[src/rtl/alu_pkg.sv]
// Shared definitions for the ALU command sequencer: select groups, FSM states,
// default widths and the effective-B helper used for overflow detection.
package alu_pkg;

  localparam int DEFAULT_WIDTH   = 32;
  localparam int DEFAULT_SHAMT_W = 5;

  localparam logic [1:0] SEL_ARITH = 2'b00;
  localparam logic [1:0] SEL_LOGIC = 2'b01;
  localparam logic [1:0] SEL_SHR   = 2'b10;
  localparam logic [1:0] SEL_SHL   = 2'b11;

  typedef enum logic [1:0] {
    ST_IDLE = 2'd0,
    ST_EXEC = 2'd1,
    ST_RESP = 2'd2
  } state_e;

  // MSB of the ALU's effective B operand (0 / b / ~b / all-ones) for an arith sub-op.
  function automatic logic bvar_msb(input logic [1:0] sub_op, input logic b_msb);
    case (sub_op)
      2'b00:   return 1'b0;
      2'b01:   return b_msb;
      2'b10:   return ~b_msb;
      default: return 1'b1;
    endcase
  endfunction

endpackage

[src/rtl/alu_op_sequencer_if.sv]
// Command, ALU-drive and response signals of alu_op_sequencer.
// rsp_ovf exists only when ALU_SEQ_OVF_EN is defined.
interface alu_op_sequencer_if
  import alu_pkg::*;
#(
  parameter int WIDTH   = DEFAULT_WIDTH,
  parameter int SHAMT_W = DEFAULT_SHAMT_W
);

  logic               cmd_valid;
  logic               cmd_ready;
  logic [3:0]         cmd_sel;
  logic [WIDTH-1:0]   cmd_a;
  logic [WIDTH-1:0]   cmd_b;
  logic               cmd_cin;
  logic [SHAMT_W-1:0] cmd_shamt;

  logic [WIDTH-1:0]   alu_a;
  logic [WIDTH-1:0]   alu_b;
  logic               alu_cin;
  logic [3:0]         alu_sel;
  logic [WIDTH-1:0]   alu_f;
  logic               alu_cout;

  logic               rsp_valid;
  logic               rsp_ready;
  logic [WIDTH-1:0]   rsp_f;
  logic               rsp_cout;
  logic               rsp_zero;
  logic               rsp_neg;
`ifdef ALU_SEQ_OVF_EN
  logic               rsp_ovf;
`endif

  modport slave (
    input  cmd_valid, cmd_sel, cmd_a, cmd_b, cmd_cin, cmd_shamt,
    input  alu_f, alu_cout, rsp_ready,
    output cmd_ready, alu_a, alu_b, alu_cin, alu_sel,
    output rsp_valid, rsp_f, rsp_cout, rsp_zero, rsp_neg
`ifdef ALU_SEQ_OVF_EN
    , output rsp_ovf
`endif
  );

  modport master (
    output cmd_valid, cmd_sel, cmd_a, cmd_b, cmd_cin, cmd_shamt,
    output alu_f, alu_cout, rsp_ready,
    input  cmd_ready, alu_a, alu_b, alu_cin, alu_sel,
    input  rsp_valid, rsp_f, rsp_cout, rsp_zero, rsp_neg
`ifdef ALU_SEQ_OVF_EN
    , input rsp_ovf
`endif
  );

endinterface

[src/rtl/alu_seq_flags.sv]
// Zero/negative (and, with ALU_SEQ_OVF_EN, signed-overflow) flags for the value
// about to be captured into the response register.
module alu_seq_flags
  import alu_pkg::*;
#(
  parameter int WIDTH = DEFAULT_WIDTH
) (
  input  logic [WIDTH-1:0] f_i,
`ifdef ALU_SEQ_OVF_EN
  input  logic             a_msb_i,
  input  logic             bvar_msb_i,
  input  logic [1:0]       grp_i,
  output logic             ovf_o,
`endif
  output logic             zero_o,
  output logic             neg_o
);

  assign zero_o = (f_i == '0);
  assign neg_o  = f_i[WIDTH-1];

`ifdef ALU_SEQ_OVF_EN
  // Operands of equal sign producing a result of the other sign.
  assign ovf_o = (grp_i == SEL_ARITH) && (a_msb_i == bvar_msb_i) && (f_i[WIDTH-1] != a_msb_i);
`endif

endmodule

[src/rtl/alu_op_sequencer.sv]
// Multi-cycle command sequencer driving an external combinational ALU; multi-bit
// shifts iterate the ALU's 1-bit shift. Optional feature macro: ALU_SEQ_OVF_EN.
module alu_op_sequencer
  import alu_pkg::*;
#(
  parameter int WIDTH   = DEFAULT_WIDTH,
  parameter int SHAMT_W = DEFAULT_SHAMT_W
) (
  input  logic               clk,
  input  logic               rst_n,
  alu_op_sequencer_if.slave  bus
);

  state_e             state_q, state_d;
  logic               ready_q;
  logic [WIDTH-1:0]   a_q, a_d;
  logic [WIDTH-1:0]   b_q, b_d;
  logic               cin_q, cin_d;
  logic [3:0]         sel_q, sel_d;
  logic [SHAMT_W-1:0] cnt_q, cnt_d;
  logic [WIDTH-1:0]   f_q, f_d;
  logic               cout_q, cout_d;
  logic               zero_q, neg_q;
  logic               zero_c, neg_c;
  logic               cap;
`ifdef ALU_SEQ_OVF_EN
  logic               ovf_c, ovf_q;
`endif

  // NOTE: every always_comb output gets a default first, so no path leaves one
  // unassigned and no latch is inferred.
  always_comb begin
    state_d = state_q;
    a_d     = a_q;
    b_d     = b_q;
    cin_d   = cin_q;
    sel_d   = sel_q;
    cnt_d   = cnt_q;
    f_d     = f_q;
    cout_d  = cout_q;
    cap     = 1'b0;

    case (state_q)
      ST_IDLE: begin
        if (ready_q && bus.cmd_valid) begin
          a_d     = bus.cmd_a;
          b_d     = bus.cmd_b;
          cin_d   = bus.cmd_cin;
          sel_d   = bus.cmd_sel;
          cnt_d   = bus.cmd_shamt;
          state_d = ST_EXEC;
        end
      end

      ST_EXEC: begin
        if (!sel_q[3]) begin
          f_d     = bus.alu_f;
          cout_d  = (sel_q[3:2] == SEL_ARITH) ? bus.alu_cout : 1'b0;
          cap     = 1'b1;
          state_d = ST_RESP;
        end else if (cnt_q == '0) begin
          f_d     = a_q;
          cout_d  = 1'b0;
          cap     = 1'b1;
          state_d = ST_RESP;
        end else begin
          // One ALU shift per cycle; the bit leaving alu_a becomes the carry.
          a_d    = bus.alu_f;
          cout_d = (sel_q[3:2] == SEL_SHR) ? a_q[0] : a_q[WIDTH-1];
          cnt_d  = cnt_q - SHAMT_W'(1);
          if (cnt_q == SHAMT_W'(1)) begin
            f_d     = bus.alu_f;
            cap     = 1'b1;
            state_d = ST_RESP;
          end
        end
      end

      ST_RESP: begin
        if (bus.rsp_ready) begin
          a_d     = '0;
          b_d     = '0;
          cin_d   = 1'b0;
          sel_d   = 4'b0000;
          state_d = ST_IDLE;
        end
      end

      default: state_d = ST_IDLE;
    endcase
  end

  alu_seq_flags #(.WIDTH(WIDTH)) u_flags (
    .f_i        (f_d),
`ifdef ALU_SEQ_OVF_EN
    .a_msb_i    (a_q[WIDTH-1]),
    .bvar_msb_i (bvar_msb(sel_q[1:0], b_q[WIDTH-1])),
    .grp_i      (sel_q[3:2]),
    .ovf_o      (ovf_c),
`endif
    .zero_o     (zero_c),
    .neg_o      (neg_c)
  );

  // NOTE: the datapath registers are reset as well as the FSM, because every
  // output (ALU drive and response) must read 0 while rst_n is low.
  always_ff @(posedge clk or negedge rst_n) begin
    if (!rst_n) begin
      state_q <= ST_IDLE;
      ready_q <= 1'b0;
      a_q     <= '0;
      b_q     <= '0;
      cin_q   <= 1'b0;
      sel_q   <= 4'b0000;
      cnt_q   <= '0;
      f_q     <= '0;
      cout_q  <= 1'b0;
      zero_q  <= 1'b0;
      neg_q   <= 1'b0;
    end else begin
      // NOTE: non-blocking assignments so every register samples pre-edge values.
      state_q <= state_d;
      ready_q <= (state_d == ST_IDLE);
      a_q     <= a_d;
      b_q     <= b_d;
      cin_q   <= cin_d;
      sel_q   <= sel_d;
      cnt_q   <= cnt_d;
      f_q     <= f_d;
      cout_q  <= cout_d;
      if (cap) begin
        zero_q <= zero_c;
        neg_q  <= neg_c;
      end
    end
  end

`ifdef ALU_SEQ_OVF_EN
  always_ff @(posedge clk or negedge rst_n) begin
    if (!rst_n) begin
      ovf_q <= 1'b0;
    end else if (cap) begin
      ovf_q <= ovf_c;
    end
  end

  assign bus.rsp_ovf = ovf_q;
`endif

  assign bus.cmd_ready = ready_q;
  assign bus.alu_a     = a_q;
  assign bus.alu_b     = b_q;
  assign bus.alu_cin   = cin_q;
  assign bus.alu_sel   = sel_q;
  assign bus.rsp_valid = (state_q == ST_RESP);
  assign bus.rsp_f     = f_q;
  assign bus.rsp_cout  = cout_q;
  assign bus.rsp_zero  = zero_q;
  assign bus.rsp_neg   = neg_q;

endmodule
[src/flat_wrapper.sv]
// flat-port wrapper written by rule: the top's interface ports become plain ports
module alu_op_sequencer_flat import alu_pkg::*;
#(
  parameter int WIDTH   = DEFAULT_WIDTH,
  parameter int SHAMT_W = DEFAULT_SHAMT_W
)
  (clk, rst_n, bus_cmd_valid, bus_cmd_sel, bus_cmd_a, bus_cmd_b, bus_cmd_cin, bus_cmd_shamt, bus_alu_f, bus_alu_cout, bus_rsp_ready, bus_cmd_ready, bus_alu_a, bus_alu_b, bus_alu_cin, bus_alu_sel, bus_rsp_valid, bus_rsp_f, bus_rsp_cout, bus_rsp_zero, bus_rsp_neg);
  alu_op_sequencer_if #(.WIDTH(WIDTH), .SHAMT_W(SHAMT_W)) bus_i ();
  input  logic clk;
  input  logic rst_n;
  input wire logic [$bits(bus_i.cmd_valid)-1:0] bus_cmd_valid;
  input wire logic [$bits(bus_i.cmd_sel)-1:0] bus_cmd_sel;
  input wire logic [$bits(bus_i.cmd_a)-1:0] bus_cmd_a;
  input wire logic [$bits(bus_i.cmd_b)-1:0] bus_cmd_b;
  input wire logic [$bits(bus_i.cmd_cin)-1:0] bus_cmd_cin;
  input wire logic [$bits(bus_i.cmd_shamt)-1:0] bus_cmd_shamt;
  input wire logic [$bits(bus_i.alu_f)-1:0] bus_alu_f;
  input wire logic [$bits(bus_i.alu_cout)-1:0] bus_alu_cout;
  input wire logic [$bits(bus_i.rsp_ready)-1:0] bus_rsp_ready;
  output wire logic [$bits(bus_i.cmd_ready)-1:0] bus_cmd_ready;
  output wire logic [$bits(bus_i.alu_a)-1:0] bus_alu_a;
  output wire logic [$bits(bus_i.alu_b)-1:0] bus_alu_b;
  output wire logic [$bits(bus_i.alu_cin)-1:0] bus_alu_cin;
  output wire logic [$bits(bus_i.alu_sel)-1:0] bus_alu_sel;
  output wire logic [$bits(bus_i.rsp_valid)-1:0] bus_rsp_valid;
  output wire logic [$bits(bus_i.rsp_f)-1:0] bus_rsp_f;
  output wire logic [$bits(bus_i.rsp_cout)-1:0] bus_rsp_cout;
  output wire logic [$bits(bus_i.rsp_zero)-1:0] bus_rsp_zero;
  output wire logic [$bits(bus_i.rsp_neg)-1:0] bus_rsp_neg;
  assign bus_i.cmd_valid = bus_cmd_valid;
  assign bus_i.cmd_sel = bus_cmd_sel;
  assign bus_i.cmd_a = bus_cmd_a;
  assign bus_i.cmd_b = bus_cmd_b;
  assign bus_i.cmd_cin = bus_cmd_cin;
  assign bus_i.cmd_shamt = bus_cmd_shamt;
  assign bus_i.alu_f = bus_alu_f;
  assign bus_i.alu_cout = bus_alu_cout;
  assign bus_i.rsp_ready = bus_rsp_ready;
  assign bus_cmd_ready = bus_i.cmd_ready;
  assign bus_alu_a = bus_i.alu_a;
  assign bus_alu_b = bus_i.alu_b;
  assign bus_alu_cin = bus_i.alu_cin;
  assign bus_alu_sel = bus_i.alu_sel;
  assign bus_rsp_valid = bus_i.rsp_valid;
  assign bus_rsp_f = bus_i.rsp_f;
  assign bus_rsp_cout = bus_i.rsp_cout;
  assign bus_rsp_zero = bus_i.rsp_zero;
  assign bus_rsp_neg = bus_i.rsp_neg;
  alu_op_sequencer #(.WIDTH(WIDTH), .SHAMT_W(SHAMT_W)) u_core (.clk(clk), .rst_n(rst_n), .bus(bus_i));
endmodule
[config.mk]
export PLATFORM = ihp-sg13g2
export DESIGN_NAME = alu_op_sequencer_flat
export DESIGN_NICKNAME = d
export VERILOG_FILES = /design/src/rtl/alu_pkg.sv /design/src/rtl/alu_op_sequencer_if.sv /design/src/rtl/alu_seq_flags.sv /design/src/rtl/alu_op_sequencer.sv /design/src/flat_wrapper.sv
export SDC_FILE = /design/constraint.sdc
export NUM_CORES = 1
export LEC_CHECK = 0
export ABC_CLOCK_PERIOD_IN_PS = 3600
export BUFFER_PORTS_ARGS = -buffer_cell sg13g2_buf_2
export CORE_ASPECT_RATIO = 0.9
export CORE_MARGIN = 22
export CORE_UTILIZATION = 34
export DETAILED_ROUTE_END_ITERATION = 8
export GPL_ROUTABILITY_DRIVEN = 0
export PLACE_DENSITY = 0.6
export SETUP_SLACK_MARGIN = 0.2
export SLEW_MARGIN = 20
export SYNTH_ARGS = -nofsm -noshare
export SYNTH_HDL_FRONTEND = slang
export SYNTH_SLANG_ARGS = --single-unit
[constraint.sdc]
create_clock -name clk -period 3.6 [get_ports clk]
set_input_delay 0.36 -clock clk [delete_from_list [all_inputs] [get_ports clk]]
set_output_delay 0.36 -clock clk [all_outputs]
set_load 0.005 [all_outputs]
==> metrics.txt <==
first-pass GRT wire length 40100 µm; Critical Setup Path Class flip-flop to flip-flop; post-synthesis sequential area ratio between 50% and 60%; Area Overhead vs Synth 29.1%; Final Cycle Share 57.3%; largest net degree at the start of global routing 17; internal power 3.97 mW; Max-Cap Viols 0; Syn Nets between 600 and 700; Final HPWL DP 22900 µm; I/O pin count 217; pre-CTS setup slack between 1.5 and 2 ns; fin util 45.1%; initial DRC count 286; leakage 1010 nW; reg-to-reg startpoint u_core.state_q[1]$_DFF_PN0_; first-pass iteration count of the detailed router 5; port bufs 216; antenna violations before repair 0; vias per cell 6.31; Mapped Area around 9600 µm²; HP Start bus_cmd_shamt[0]; diode count 0; clock net sink count 112; CTS Hold Buffers Added 0; row count 41; final wirelength between 20000 and 30000 µm; Slew Viols, Final 0; max-fanout violation count 1; CP required between 3 and 4 ns; Critical Path AT 2.24 ns; WL/cell 33.7 µm; Mapped Avg Cell Area 17.6 µm²; switching share of power 29.2%; root buf cell buf_8; core footprint 27400 µm²; P_sw 1.63 mW; worst-path fanout max 7; relative slew slack around 84%; Layout Skew about 0.0023 ns; Clk pin slew, worst setup/hold paths 0.03 ns; Non-Filler Instances 806; Clk pwr share about 18%; Fin Setup TNS 0 ns; Well Taps 0; GRT Resource Usage Total between 8 and 9%; Achievable Freq 485 MHz; Final Hold Viols 0; setup bufs post-CTS 0; fin worst setup slack 1.54 ns; status finished with violations; vias in the first global route 5216; Ys Warns 1; worst vdd ir between 0.003 and 0.004 V; Post-CTS Resized 0; HP Class input pin to flip-flop; unrepaired setup endpoints after global routing no; Pwr Density 454 nW/µm²; startpoint types flip-flop; Die Wd 221 µm; failing checks max-fanout violations; depth of the most critical reg-to-reg path 13; minimum clock period 2.06 ns; Final setup viols 0; worst skew pair latency 0.30 ns; detailed-route DRC error count 0; register-to-register setup slack 1.54 ns; r2r endpoint u_core.bus.rsp_zero$_DFFE_PN0P_; Inst Count DP roughly 790; commonest non-fill, non-tap cell in the layout buf_2; Die Ht just over 200 µm; layout net count 919; TritonCTS clock tree built; Hold Crit Depth 3; H-tree depth 4; Syn Inst Count approximately 550; share of cells above drive strength 1 29.3%; vias post-DR 5087; filler cell count around 1700; die area 44900 µm²; Comb pwr share 31.7%; Synth Register Bits 112; Num CTS Buffers 17; Initial Util 35.0%; commonest cells after routing, fill and taps aside 216 x buf_2, 112 x dfrbpq_1, 103 x a22oi_1; post-route antenna net violation count 0; Worst Hold End u_core.cnt_q[0]$_DFFE_PN0P_; GRT overflow 0; sequential share of power 50.3%; worst-case clock buffer depth 2; Slew @ Worst Pin approximately 0.4 ns; Netlist cell types 29; Crit. End Element flip-flop
## how the worst max path moves through the flow
stage	startpoint	slack [ns]	depth (start not counted)	endpoint
4_1_cts	u_core.state_q[1]$_DFF_PN0_	1.55	13	u_core.bus.rsp_zero$_DFFE_PN0P_
5_1_grt	u_core.state_q[1]$_DFF_PN0_	1.38	13	u_core.bus.rsp_zero$_DFFE_PN0P_
6_report	u_core.state_q[1]$_DFF_PN0_	1.54	13	u_core.bus.rsp_zero$_DFFE_PN0P_
2_1_floorplan	u_core.cnt_q[3]$_DFFE_PN0P_	2.19	9	u_core.bus.rsp_zero$_DFFE_PN0P_
3_3_place_gp	u_core.state_q[1]$_DFF_PN0_	1.66	13	u_core.bus.rsp_zero$_DFFE_PN0P_
3_5_place_dp	u_core.state_q[1]$_DFF_PN0_	1.56	13	u_core.bus.rsp_zero$_DFFE_PN0P_
## cell usage after synthesis
| library cell | count | area [µm²] |
|---|---|---|
| a21o_1 | 1 | 12.7 |
| nor3_2 | 1 | 16.3 |
| inv_1 | 68 | 370 |
| nor3_1 | 6 | 54.4 |
| buf_8 | 3 | 70.8 |
| or4_2 | 1 | 16.3 |
| and3_1 | 1 | 12.7 |
| a22oi_1 | 103 | 1120 |
| a21oi_1 | 39 | 354 |
| nand3_1 | 1 | 9.07 |
| and2_1 | 4 | 36.3 |
| nor4_1 | 4 | 43.5 |
| o21ai_1 | 49 | 445 |
| buf_2 | 4 | 36.3 |
| buf_16 | 1 | 45.4 |
| a221oi_1 | 1 | 14.5 |
| nand2b_1 | 6 | 54.4 |
| or4_1 | 5 | 72.6 |
| nand2_1 | 27 | 196 |
| nor2b_2 | 1 | 12.7 |
| nor2b_1 | 4 | 36.3 |
| nor2_1 | 41 | 298 |
| dfrbpq_1 | 112 | 5490 |
| mux2_1 | 23 | 417 |
| buf_4 | 5 | 72.6 |
| or2_1 | 1 | 9.07 |
| buf_1 | 29 | 210 |
| nand4_1 | 3 | 32.7 |
| nand3b_1 | 1 | 12.7 |
## cells by family (layout without fill, tap and decap cells)
kind of cell           Yosys count  in the layout  share of synthesized area, %
AO/OA/AOI/OAI                  193            193                          20.3
AND/OR/NAND/NOR                107            107                          9.54
flip-flops                     112            112                          57.4
multiplexers                    23             23                          4.36
buffers and inverters          110            371                          8.42
## area by class of cell
class	count	area [µm²]	share of cell area, %
Timing Repair Buffer	286	2470	20.0
Sequential cell	112	5490	44.4
Inverter	68	370	3.00
Clock buffer	17	749	6.07
Multi-Input combinational cell	323	3280	26.5
## metrics by stage
step / hold slack [ns] / power [mW] / cell area, µm²
finish: 0.229 / 5.60 / 12400
global route: 0.203 / 5.93 / 12400
CTS: 0.216 / 5.65 / 12400
detailed placement: 0.287 / 4.62 / 11600
global placement: 0.287 / 4.57 / 11600
floorplan: 0.270 / 3.75 / 9570
## metal layers
| layer | wire (µm) | global-route usage [%] | vias up |
|---|---|---|---|
| Metal5 | 0 | 0 | - |
| Metal4 | 834 | 0.137 | 0 |
| Metal3 | 11400 | 12.2 | 136 |
| Metal2 | 14900 | 20.6 | 2409 |
| Metal1 | - | - | 2542 |
## flip-flops by register name, summed over array words and instances, names as in the netlist
signal / cells
u_core.bus.alu_b: 32
u_core.bus.alu_cin: 1
u_core.bus.cmd_ready: 1
u_core.bus.rsp_cout: 1
u_core.bus.alu_a: 32
u_core.bus.rsp_neg: 1
u_core.bus.rsp_f: 32
u_core.bus.rsp_zero: 1
u_core.bus.alu_sel: 4
u_core.state_q: 2
u_core.cnt_q: 5
## critical path: stages, from the launching register on
cell,delay (ns)
dfrbpq_1,0.21
buf_1,0.14
nand3b_1,0.19
nor3_2,0.22
buf_1,0.20
buf_1,0.18
buf_1,0.17
buf_1,0.19
buf_1,0.16
a21oi_1,0.08
o21ai_1,0.05
nor3_1,0.05
nand4_1,0.06
o21ai_1,0.05
## power by group through the flow
| stage | clock network (mW) | registers (mW) | logic (mW) |
|---|---|---|---|
| after global routing | 1.06 | 2.87 | 1.99 |
| final | 1.01 | 2.82 | 1.78 |
| after detailed placement | 0 | 2.83 | 1.79 |
| after global placement | 0 | 2.83 | 1.74 |
| after floorplan | 0 | 2.74 | 1.01 |
| after CTS | 1.03 | 2.82 | 1.80 |
Power figures use the tool's default switching activity.
